==> config.mk <==
export PLATFORM = asap7
export DESIGN_NAME = drp_mux_seq
export DESIGN_NICKNAME = d
export VERILOG_FILES = /design/src/rtl/drp_mux_pkg.sv /design/src/rtl/drp_lsb_onehot.sv /design/src/rtl/drp_mux_seq.sv
export SDC_FILE = /design/constraint.sdc
export NUM_CORES = 1
export LEC_CHECK = 0
export BUFFER_PORTS_ARGS = -buffer_cell BUFx2_ASAP7_75t_R
export CAP_MARGIN = 10
export CORE_ASPECT_RATIO = 0.7
export CORE_MARGIN = 1.2
export CORE_UTILIZATION = 40
export CORNER = BC
export CTS_CLUSTER_SIZE = 40
export DETAILED_ROUTE_END_ITERATION = 10
export HOLD_SLACK_MARGIN = 10.0
export SYNTH_ARGS = -nofsm -noshare
export SYNTH_HDL_FRONTEND = slang
export SYNTH_SLANG_ARGS = --single-unit
==> constraint.sdc <==
# times in ps, capacitances in fF
create_clock -name drp_clk -period 610 [get_ports drp_clk]
set_input_delay 91.5 -clock drp_clk [delete_from_list [all_inputs] [get_ports drp_clk]]
set_output_delay 91.5 -clock drp_clk [all_outputs]
set_load 2 [all_outputs]
==> src/rtl/drp_mux_pkg.sv <==
// Shared types and constants for the sequenced DRP fan-out mux.
// Local register offsets are counted down from the all-ones address.
package drp_mux_pkg;

    typedef enum logic [1:0] {
        IDLE,
        ISSUE,
        WAIT,
        DONE
    } state_t;

    localparam logic [2:0] SEL_PORT_LO = 3'd0;
    localparam logic [2:0] SEL_PORT_HI = 3'd1;
    localparam logic [2:0] SEL_DRP_LO  = 3'd2;
    localparam logic [2:0] SEL_DRP_HI  = 3'd3;
    localparam logic [2:0] STATUS      = 3'd4;

    localparam logic [31:0] TIMEOUT_DATA = 32'hFFFF_FFFF;

endpackage

==> src/rtl/drp_lsb_onehot.sv <==
// Lowest-set-bit isolator: keeps only the least significant 1 of vec.
module drp_lsb_onehot #(
    parameter int N = 2
) (
    input  logic [N-1:0] vec,
    output logic [N-1:0] onehot
);

    assign onehot = vec & (~vec + N'(1));

endmodule

==> src/rtl/drp_mux_seq.sv <==
// Sequenced DRP fan-out from one upstream master to N quad DRP ports.
// One access outstanding; writes broadcast to selected quads, reads resolve to one quad.
module drp_mux_seq
    import drp_mux_pkg::*;
#(
    parameter int N           = 2,
    parameter int AW_QUAD     = 9,
    parameter int DW          = 32,
    parameter int TIMEOUT_CYC = 1024
) (
    input  logic                   drp_clk,
    input  logic                   drp_rst_n,
    input  logic [AW_QUAD-1:0]     fpga_drpaddr,
    input  logic [DW-1:0]          fpga_drpdi,
    input  logic                   fpga_drpen,
    input  logic                   fpga_drpwe,
    output logic [DW-1:0]          fpga_drpdo,
    output logic                   fpga_drprdy,
    output logic [N*AW_QUAD-1:0]   quad_drpaddr,
    output logic [N*DW-1:0]        quad_drpdi,
    output logic [N-1:0]           quad_drpwe,
    output logic [N-1:0]           quad_drpen,
    output logic [N-1:0]           quad_int_reg,
    input  logic [N*DW-1:0]        quad_drpdo,
    input  logic [N-1:0]           quad_drprdy,
    output logic                   busy
);

    localparam int TW = $clog2(TIMEOUT_CYC);

    state_t             state;
    logic [63:0]        drp_sel;
    logic [63:0]        port_sel;
    logic               timeout_sticky;
    logic               overlap_sticky;
    logic [N-1:0]       pending;
    logic [N-1:0]       en_r;
    logic [N-1:0]       int_r;
    logic [TW-1:0]      timer;
    logic [AW_QUAD-1:0] addr_r;
    logic [DW-1:0]      di_r;
    logic [DW-1:0]      do_r;
    logic               we_r;
    logic               rdy_r;

    logic [AW_QUAD-1:0] offset;
    logic [2:0]         reg_sel;
    logic               is_local;
    logic [N-1:0]       mask;
    logic [N-1:0]       mask_lsb;
    logic [N-1:0]       issue_set;
    logic [N-1:0]       hit;
    logic [N-1:0]       hit_lsb;
    logic [N-1:0]       pend_next;
    logic [DW-1:0]      local_rdata;
    logic [DW-1:0]      quad_rdata;

    drp_lsb_onehot #(.N(N)) u_target (
        .vec    (mask),
        .onehot (mask_lsb)
    );

    drp_lsb_onehot #(.N(N)) u_capture (
        .vec    (hit),
        .onehot (hit_lsb)
    );

    always_comb begin
        // Distance below the all-ones address; the top five codes are local.
        offset     = ~fpga_drpaddr;
        reg_sel    = offset[2:0];
        is_local   = (offset <= AW_QUAD'(STATUS));
        mask       = drp_sel[N-1:0] | port_sel[N-1:0];
        issue_set  = fpga_drpwe ? mask : mask_lsb;
        hit        = pending & quad_drprdy;
        pend_next  = pending & ~quad_drprdy;
        quad_rdata = '0;
        for (int i = 0; i < N; i++) begin
            quad_rdata = quad_rdata | (quad_drpdo[i*DW +: DW] & {DW{hit_lsb[i]}});
        end
        case (reg_sel)
            SEL_DRP_HI:  local_rdata = drp_sel[63:32];
            SEL_DRP_LO:  local_rdata = drp_sel[31:0];
            SEL_PORT_HI: local_rdata = port_sel[63:32];
            SEL_PORT_LO: local_rdata = port_sel[31:0];
            default:     local_rdata = {30'b0, overlap_sticky, timeout_sticky};
        endcase
    end

    always_ff @(posedge drp_clk) begin
        if (!drp_rst_n) begin
            state          <= IDLE;
            drp_sel        <= '0;
            port_sel       <= '0;
            timeout_sticky <= 1'b0;
            overlap_sticky <= 1'b0;
            pending        <= '0;
            en_r           <= '0;
            int_r          <= '0;
            timer          <= '0;
            addr_r         <= '0;
            di_r           <= '0;
            do_r           <= '0;
            we_r           <= 1'b0;
            rdy_r          <= 1'b0;
        end else begin
            rdy_r <= 1'b0;
            en_r  <= '0;
            if (fpga_drpen && state != IDLE) begin
                overlap_sticky <= 1'b1;
            end
            case (state)
                IDLE: begin
                    if (fpga_drpen && is_local) begin
                        state <= DONE;
                        rdy_r <= 1'b1;
                        if (!fpga_drpwe) begin
                            do_r <= local_rdata;
                        end else if (reg_sel == STATUS) begin
                            timeout_sticky <= timeout_sticky & ~fpga_drpdi[0];
                            overlap_sticky <= overlap_sticky & ~fpga_drpdi[1];
                        end else begin
                            // Any select write starts from an empty selection.
                            drp_sel  <= '0;
                            port_sel <= '0;
                            case (reg_sel)
                                SEL_DRP_HI:  drp_sel[63:32]  <= fpga_drpdi;
                                SEL_DRP_LO:  drp_sel[31:0]   <= fpga_drpdi;
                                SEL_PORT_HI: port_sel[63:32] <= fpga_drpdi;
                                default:     port_sel[31:0]  <= fpga_drpdi;
                            endcase
                        end
                    end else if (fpga_drpen) begin
                        if (mask == '0) begin
                            state <= DONE;
                            rdy_r <= 1'b1;
                            do_r  <= '0;
                        end else begin
                            addr_r  <= fpga_drpaddr;
                            di_r    <= fpga_drpdi;
                            we_r    <= fpga_drpwe;
                            pending <= issue_set;
                            int_r   <= port_sel[N-1:0] & issue_set;
                            en_r    <= issue_set;
                            state   <= ISSUE;
                        end
                    end
                end
                ISSUE: begin
                    timer <= '0;
                    state <= WAIT;
                end
                WAIT: begin
                    pending <= pend_next;
                    if ((|hit) && !we_r) begin
                        do_r <= quad_rdata;
                    end
                    // A response that empties pending beats a coincident timeout.
                    if (pend_next == '0) begin
                        state <= DONE;
                        rdy_r <= 1'b1;
                    end else if (timer == TW'(TIMEOUT_CYC - 1)) begin
                        state          <= DONE;
                        rdy_r          <= 1'b1;
                        do_r           <= TIMEOUT_DATA;
                        timeout_sticky <= 1'b1;
                        pending        <= '0;
                    end else begin
                        timer <= timer + TW'(1);
                    end
                end
                DONE: begin
                    state <= IDLE;
                end
                default: begin
                    state <= IDLE;
                end
            endcase
        end
    end

    assign fpga_drpdo   = do_r;
    assign fpga_drprdy  = rdy_r;
    assign quad_drpaddr = {N{addr_r}};
    assign quad_drpdi   = {N{di_r}};
    assign quad_drpwe   = {N{we_r}};
    assign quad_drpen   = en_r;
    assign quad_int_reg = int_r;
    assign busy         = (state != IDLE);

endmodule

==> flow_summary.json, run 1 <==
{
  "status": "finished clean",
  "wl_m2_um": 1870,
  "cts_buffers": 13,
  "place_area_um2": 178,
  "ir_drop_uv": 2680,
  "fin_crit_sh_pct": 62.8,
  "drcViolationCount": 0,
  "fmaxAchievable_ghz": 2.61,
  "crit_path_end_kind": "flop",
  "critPathLaunch": "pending[0]$_SDFFE_PN0P_",
  "slowest_delay_ps": 94,
  "relSlewSlack_pct": 28.6,
  "timing.rr.start": "pending[0]$_SDFFE_PN0P_",
  "regToRegSetupSlack_ps": 227,
  "finalSetupViolCount": 0,
  "crit_arrival_ps": 437,
  "path_cells": "INVx1 -> AO22x1 -> NAND2x1 -> OA211x2 -> OA31x2",
  "drive_gt1_share_pct": 39.6,
  "synth_nets": 1389,
  "grt_overflow": 0,
  "max_cap_violations": 0,
  "worst_pin_slew_ps": 229,
  "drtIter0Drc": 306,
  "row_count": 63,
  "postLayoutCellArea_um2": 182,
  "synth_area_um2": 171,
  "grt_pass1_vias": 11117,
  "wl_m4_um": 301,
  "hold_viol": 0,
  "wire_per_inst_um": 2.90,
  "pwr_density_cell_nw_per_um2": 6190,
  "fin_nets": 1483,
  "syn-mean-instance-area_um2": 0.134,
  "htree_levels": 1,
  "area_delta_synth_final_pct": 6.86,
  "worstPathMaxFanout": 26,
  "fill_cells": 2004,
  "antenna_left": 0,
  "p_leak_nw": 114,
  "final.setup.tns_ps": 0,
  "clk_pin_slew_ps": 16,
  "via_per_inst": 8.30,
  "rsz0062_at_grt": "no",
  "reg_top3": "drp_sel (64), port_sel (64)",
  "ys_ff_latch": 223,
  "yosys_warnings": 1,
  "m3_length_um": 2000,
  "cp-endpoint": "fpga_drpdo[7]$_SDFFE_PN0P_",
  "clock-root-buffer": "BUFx8",
  "grt_max_degree": 89,
  "grt_first_pass_wirelength_um": 6390,
  "hpwl_um": 2820,
  "path_class": "flop to flop",
  "rr_endpoint": "fpga_drpdo[7]$_SDFFE_PN0P_",
  "start_util_pct": 40.8,
  "gp_congestion": 0.561,
  "reg2reg_depth": 5,
  "cts_tree": "built",
  "cts_buffer_depth": 3,
  "critPathRequiredTime_ps": 664,
  "core_um2": 419,
  "postCtsHoldBufs": 0,
  "die_area_um2": 533,
  "yosysSeqAreaShare_pct": 38.1,
  "hp-class": "flop to flop",
  "cts_resized": 0,
  "clock_skew_ps": 8.43,
  "first_pass_iters": 4,
  "drt_wl_total_um": 4360,
  "io_pins": 233,
  "syn-instance-count": 1278,
  "clk_latency_ps": 65,
  "vias": 12469,
  "track_usage_pct": 9.41,
  "clock-sinks": 223,
  "die_height_um": 19.7,
  "maxSlewViolCount": 0,
  "startpoint_type": "flop",
  "diodes": 0,
  "timing.final.crit_period_ps": 383,
  "critPathSlowestCell": "NAND2x1",
  "ys_types": 34,
  "postCtsSetupBuffers": 0,
  "die_x_um": 27.1,
  "portBuffers": 232
}
[worst max-delay path: cells and delay by family, from the launching register on]
kind	cells	cell delay [ps]
buffers and inverters	1	64
AOI/OAI and AO/OA	3	149
and+or+nand+nor	1	94
DFF	1	53
[layout make-up]
cell class | count | area, µm² | share of cell area (%)
inverter | 97 | 4.24 | 2.33
multi-input combinational | 795 | 87.1 | 47.7
timing repair buffer | 242 | 17.9 | 9.82
sequential | 223 | 65.0 | 35.6
tap | 126 | 3.67 | 2.01
clock inverter | 1 | 0.146 | 0.0799
clock buffer | 19 | 4.39 | 2.41
[kinds of logic (layout without fill, tap and decap cells)]
family                 count (synthesis)  count (layout)  share of synthesized area (%)
buffers and inverters                260             359                           10.9
AOI/OAI and AO/OA                    464             464                           33.8
DFF                                  223             223                           38.1
and+or+nand+nor                      331             331                           17.2
[per-layer routing]
layer	share of wire (%)	GRT usage, %	vias to the layer above
M4	6.9	1.81	181
M5	4.1	2.18	0
M2	43	23.7	6906
M7	0	0	-
M6	0	0	0
M1	-	-	4670
M3	46	18.1	712
[synthesized netlist by cell type]
master,count,area share [%]
AND3x1,142,7.3
INVx1,97,2.5
BUFx3,10,0.51
DFFHQNx1,223,38
AOI21x1,2,0.14
AO31x2,1,0.14
AO21x1,30,1.5
OR4x1,5,0.30
OAI22x1,61,5.2
NAND3x1,2,0.19
OA21x2,194,12
OR2x2,6,0.31
AOI211x1,6,0.61
AOI22x1,10,0.85
AO22x1,44,3.4
AO33x2,1,0.085
AND2x2,8,0.41
AND4x2,2,0.14
NAND2x1,13,0.67
AND5x1,1,0.068
AO211x2,1,0.14
BUFx2,125,5.3
BUFx12f,3,0.46
OA211x2,36,2.5
AND4x1,5,0.30
BUFx6f,25,2.1
AO32x1,25,1.7
OR3x1,9,0.46
OA22x2,1,0.085
AO21x2,1,0.060
OAI21x1,11,0.75
NOR2x1,138,7.1
AOI221x1,8,0.96
OA31x2,32,4.1
[placed cells by master, fill, tap and decap left out, types with 25 or more instances in the layout]
cell type / n
AO22x1: 44
AO32x1: 25
OAI22x1: 61
OA211x2: 36
OA31x2: 32
NOR2x1: 138
AO21x1: 30
DFFHQNx1: 223
BUFx2: 232
AND3x1: 142
OA21x2: 194
INVx1: 97
[report_power, final]
group / leakage [nW] / total [mW] / internal, mW / switching, mW
logic: 72.8 / 0.163 / 0.0663 / 0.0962
registers: 36.7 / 0.573 / 0.566 / 0.00621
clock network: 4.33 / 0.394 / 0.196 / 0.198
[stage by stage]
stage               total power, mW  util, %  setup slack (ps)  cells  hold WS [ps]
global placement              0.753     42.5               217   1483          40.2
global route                   1.15     43.6               224   1503          40.2
floorplan                     0.711        -               340   1278          38.1
CTS                            1.13     43.6               240   1503          39.7
detailed placement            0.754     42.5               217   1483          40.0
finish                         1.13     43.6               227   1503          40.3
[worst min path at each step]
stage | startpoint | end | slack (ps) | depth (start not counted)
detailed placement | timer[9]$_SDFFE_PN0P_ | timer[9]$_SDFFE_PN0P_ | 40 | 1
global placement | timer[9]$_SDFFE_PN0P_ | timer[9]$_SDFFE_PN0P_ | 40 | 1
CTS | fpga_drpaddr[7] | addr_r[7]$_SDFFE_PN0P_ | 40 | 2
floorplan | timer[9]$_SDFFE_PN0P_ | timer[9]$_SDFFE_PN0P_ | 38 | 1
finish | timer[9]$_SDFFE_PN0P_ | timer[9]$_SDFFE_PN0P_ | 40 | 1
global route | fpga_drpaddr[3] | addr_r[3]$_SDFFE_PN0P_ | 40 | 2
Power figures use the tool's default switching activity.
==> run 2: changes to the inputs <==
==> constraint.sdc (replaced) <==
# times in ps, capacitances in fF
create_clock -name drp_clk -period 330 [get_ports drp_clk]
set_input_delay 49.5 -clock drp_clk [delete_from_list [all_inputs] [get_ports drp_clk]]
set_output_delay 49.5 -clock drp_clk [all_outputs]
set_load 2 [all_outputs]
==> run 2 against run 1 <==
  * Setup slack lost 170 ps
  * Fmax grew 41%
  * Clock-buffer cell count grew 3
  * Wire length grew 0.50%
  * Register-to-register slack lost 170 ps
  * Final cell count grew 4.7%
  * Highest routed layer unchanged
==> flow_summary.json, run 2 (synthesis gave the netlist of run 1 again) <==
{
  "status": "finished clean",
  "pwr_density_cell_nw_per_um2": 12000,
  "ir_drop_uv": 6430,
  "worstPathMaxFanout": 22,
  "drt_wl_total_um": 4380,
  "clock-root-buffer": "BUFx8",
  "relSlewSlack_pct": 30.2,
  "hpwl_um": 2900,
  "wl_m2_um": 1830,
  "rr_endpoint": "fpga_drpdo[2]$_SDFFE_PN0P_",
  "postCtsSetupBuffers": 0,
  "p_leak_nw": 121,
  "m3_length_um": 2010,
  "p_total_mw": 2.27,
  "critPathLaunch": "state[0]$_SDFFE_PN0P_",
  "highest_layer": "M5",
  "path_class": "flop to flop",
  "hp-class": "input pin to flop",
  "clk_latency_ps": 64,
  "cts_resized": 0,
  "cp-endpoint": "fpga_drpdo[2]$_SDFFE_PN0P_",
  "worst_pin_slew_ps": 223,
  "grt_overflow": 0,
  "final_common_cell": "BUFx2",
  "regToRegSetupSlack_ps": 59,
  "final.setup.tns_ps": 0,
  "first_pass_iters": 4,
  "area_delta_synth_final_pct": 11.3,
  "grt_first_pass_wirelength_um": 6410,
  "die_height_um": 19.7,
  "clock_skew_ps": 6.67,
  "drive_gt1_share_pct": 42.5,
  "wire_per_inst_um": 2.78,
  "place_area_um2": 181,
  "io_pins": 233,
  "clock-sinks": 223,
  "cts_tree": "built",
  "via_per_inst": 8.04,
  "startpoint_type": "flop",
  "grt_max_degree": 123,
  "timing.hold.ws_ps": 14.3,
  "reg2reg_depth": 5,
  "grt_pass1_vias": 11168,
  "maxSlewViolCount": 0,
  "critPathRequiredTime_ps": 382,
  "start_util_pct": 40.8,
  "cts_buffers": 14,
  "timing.final.crit_period_ps": 271,
  "wl_m4_um": 355,
  "reg_top3": "drp_sel (64), port_sel (64)",
  "fin_util_pct": 45.4,
  "hold_viol": 0,
  "track_usage_pct": 9.44,
  "row_count": 63,
  "fin_nets": 1550,
  "fmaxAchievable_ghz": 3.69,
  "die_x_um": 27.1,
  "drcViolationCount": 0,
  "instances_no_fill": 1573,
  "fin_crit_sh_pct": 82.2,
  "crit_arrival_ps": 324,
  "rsz0062_at_grt": "no",
  "clk_pin_slew_ps": 14,
  "place_ws_ps": 46.2,
  "crit_path_end_kind": "flop",
  "cts_buffer_depth": 3,
  "core_um2": 419,
  "max_cap_violations": 0,
  "dp_cells": 1508,
  "antenna_left": 0,
  "htree_levels": 1,
  "gp_congestion": 0.560,
  "finalSetupViolCount": 0,
  "die_area_um2": 533,
  "vias": 12653,
  "final_cell_mix": "272 x BUFx2, 223 x DFFHQNx1, 194 x OA21x2",
  "fin_ws_ps": 58.9,
  "diodes": 0,
  "portBuffers": 232,
  "drtIter0Drc": 314,
  "timing.rr.start": "state[0]$_SDFFE_PN0P_",
  "postLayoutCellArea_um2": 190
}
## run 2: area by class of cell
class                           count  area (µm²)
Clock buffer                       22        5.95
Timing Repair Buffer              308        23.7
Multi-Input combinational cell    795        87.1
Fill cell                        2025         229
Sequential cell                   223        65.0
Clock inverter                      2       0.394
Inverter                           97        4.24
Tap cell                          126        3.67
## run 2: report_power, final
part,total [mW],switching (mW),internal [mW]
registers,1.06,0.0116,1.05
logic,0.315,0.180,0.134
clock network,0.898,0.391,0.507
total,2.27,0.583,1.69
## run 2: how the worst min path moves through the flow
stage	startpoint	to	slack, ps	cells past startpoint
after floorplan	timer[9]$_SDFFE_PN0P_	timer[9]$_SDFFE_PN0P_	38	1
after global placement	timer[9]$_SDFFE_PN0P_	timer[9]$_SDFFE_PN0P_	40	1
after detailed placement	timer[9]$_SDFFE_PN0P_	timer[9]$_SDFFE_PN0P_	40	1
after CTS	fpga_drpaddr[4]	addr_r[4]$_SDFFE_PN0P_	10	3
after global routing	fpga_drpaddr[0]	addr_r[0]$_SDFFE_PN0P_	10	2
final	fpga_drpaddr[7]	addr_r[7]$_SDFFE_PN0P_	14	3
## run 2: worst max-delay path, stage by stage (launching register included)
cell,delay (ps)
DFFHQNx1,62
AND3x1,26
AND4x2,32
AO211x2,34
OR2x2,55
OA31x2,39
## run 2: what timing repair did
| action | CTS | global route |
|---|---|---|
| hold endpoints to repair | 39 | 2 |
| endpoints found under the setup margin | 0 | 0 |
| hold buffers | 39 | 2 |
## run 2: metal layers
layer | track usage, % | vias to the layer above
M7 | 0 | -
M6 | 0 | 0
M5 | 2.32 | 0
M4 | 2.07 | 183
M3 | 18.1 | 721
M2 | 23.5 | 6942
M1 | - | 4807
==> run 3: changes to the inputs <==
==> constraint.sdc (replaced) <==
# times in ps, capacitances in fF
create_clock -name drp_clk -period 254 [get_ports drp_clk]
set_input_delay 38.1 -clock drp_clk [delete_from_list [all_inputs] [get_ports drp_clk]]
set_output_delay 38.1 -clock drp_clk [all_outputs]
set_load 2 [all_outputs]
==> run 3 against run 2 <==
  * Highest routed layer unchanged
  * Critical endpoint is now fpga_drpdo[30]$_SDFFE_PN0P_
  * Clock power grew 19%
  * Via count is 4.0% higher
  * Register-to-register slack worse by 41 ps
  * Cell area rose by 3.6%
  * Worst hold slack worse by 1.9 ps
  * Clock skew grew 0.068 ps
  * Fmax rose by 15%
  * Clock-buffer cell count shrank 2
  * Setup slack got worse by 41 ps
==> flow_summary.json, run 3 (synthesis gave the netlist of run 1 again) <==
{
  "use_m3_pct": 18.6,
  "status": "finished clean",
  "final_cell_mix": "334 x BUFx2, 223 x DFFHQNx1, 194 x OA21x2",
  "die_x_um": 27.1,
  "area_delta_synth_final_pct": 15.4,
  "fin_crit_sh_pct": 93.1,
  "grt_max_degree": 94,
  "path_class": "flop to flop",
  "drt_wl_total_um": 4470,
  "postCtsSetupBuffers": 0,
  "pwr_density_cell_nw_per_um2": 14700,
  "start_util_pct": 40.8,
  "switching_power_mw": 0.774,
  "power.internal_mw": 2.12,
  "fmaxAchievable_ghz": 4.23,
  "pwr-share-clk_pct": 36.9,
  "seqCellArea_um2": 65.0,
  "use_m4_pct": 1.92,
  "rsz0062_at_grt": "no",
  "postLayoutCellArea_um2": 197,
  "crit_arrival_ps": 295,
  "p_total_mw": 2.89,
  "final.setup.tns_ps": 0,
  "cts_buffers": 14,
  "wire_per_inst_um": 2.69,
  "portBuffers": 232,
  "reg_top3": "drp_sel (64), port_sel (64)",
  "finalSetupViolCount": 0,
  "grt_overflow": 0,
  "die_height_um": 19.7,
  "drcViolationCount": 0,
  "startpoint_type": "flop",
  "seq_power_share_pct": 47.6,
  "p_leak_nw": 127,
  "fin_nets": 1642,
  "drive_gt1_share_pct": 45.9,
  "multi_input_area_um2": 87.1,
  "first_pass_iters": 4,
  "die_area_um2": 533,
  "switching_share_pct": 26.8,
  "cts_resized": 0,
  "postCtsHoldBufs": 99,
  "cts_buffer_depth": 3,
  "antenna_left": 0,
  "grt_pass1_vias": 11814,
  "hp-class": "input pin to flop",
  "worstPathMaxFanout": 28,
  "diodes": 0,
  "hpwl_um": 3040,
  "vias": 13156,
  "clk_pin_slew_ps": 15,
  "cts_tree": "built",
  "clk_latency_ps": 64,
  "timing.final.crit_period_ps": 236,
  "drtIter0Drc": 255,
  "crit_path_end_kind": "flop",
  "hold_viol": 0,
  "via_per_inst": 7.90,
  "maxSlewViolCount": 0,
  "fin_util_pct": 47.0,
  "final_common_cell": "BUFx2",
  "relSlewSlack_pct": 21.2,
  "grt_first_pass_wirelength_um": 6640,
  "place_area_um2": 184,
  "clock-sinks": 223,
  "fill_cells": 2042,
  "clock_skew_ps": 6.74,
  "row_count": 63,
  "p_comb_share_pct": 15.5,
  "clock-root-buffer": "BUFx8",
  "gp_congestion": 0.585,
  "gr-usage-m2_pct": 24.2,
  "ir_drop_uv": 6160,
  "htree_levels": 1,
  "core_um2": 419,
  "max_cap_violations": 0,
  "grt.busiest_layer": "M2",
  "track_usage_pct": 9.72,
  "io_pins": 233,
  "critPathRequiredTime_ps": 312,
  "worst_pin_slew_ps": 252
}
run 3: through the flow:
step	hold WS (ps)	instances	setup WS (ps)
floorplan	38.1	1278	34.8
finish	12.3	1665	17.5
detailed placement	39.1	1541	13.9
CTS	10.0	1664	18.8
global route	10.0	1665	10.7
global placement	39.4	1541	14.4
run 3: path summary, 6_finish.rpt:
path	startpoint	endpoint	slack (ps)	depth (start not counted)
worst max-delay path	pending[1]$_SDFFE_PN0P_	fpga_drpdo[30]$_SDFFE_PN0P_	18	7
worst min register to register	timer[9]$_SDFFE_PN0P_	timer[9]$_SDFFE_PN0P_	40	1
worst min-delay path	quad_drpdo[25]	fpga_drpdo[25]$_SDFFE_PN0P_	12	4
worst max register to register	pending[1]$_SDFFE_PN0P_	fpga_drpdo[30]$_SDFFE_PN0P_	18	7
run 3: power groups by stage:
stage | clock network (mW) | registers [mW] | logic (mW)
6_report | 1.07 | 1.38 | 0.447
5_1_grt | 1.12 | 1.37 | 0.465
4_1_cts | 1.08 | 1.38 | 0.445
3_5_place_dp | 0 | 1.42 | 0.412
3_3_place_gp | 0 | 1.42 | 0.411
2_1_floorplan | 0 | 1.42 | 0.290
run 3: final cells by class:
type | count | share of cell area [%]
Timing Repair Buffer | 400 | 15.9
Sequential cell | 223 | 33.0
Clock buffer | 20 | 2.51
Multi-Input combinational cell | 795 | 44.2
Inverter | 97 | 2.15
Tap cell | 126 | 1.87
Clock inverter | 4 | 0.340
run 3: per-layer routing:
layer | up-vias | part of all wire (%) | wire, µm
M1 | 4991 | - | -
M2 | 7236 | 42 | 1880
M3 | 740 | 46 | 2040
M4 | 189 | 7.7 | 345
M5 | 0 | 4.7 | 212
M6 | 0 | 0 | 0
M7 | - | 0 | 0
run 3: worst max-delay path, cell delays in order, from the launching register on:
cell and delay, ps:
DFFHQNx1 48, INVx1 20, OA211x2 62, BUFx3 31, AOI22x1 11, BUFx2 16, AOI211x1 14, OA31x2 22
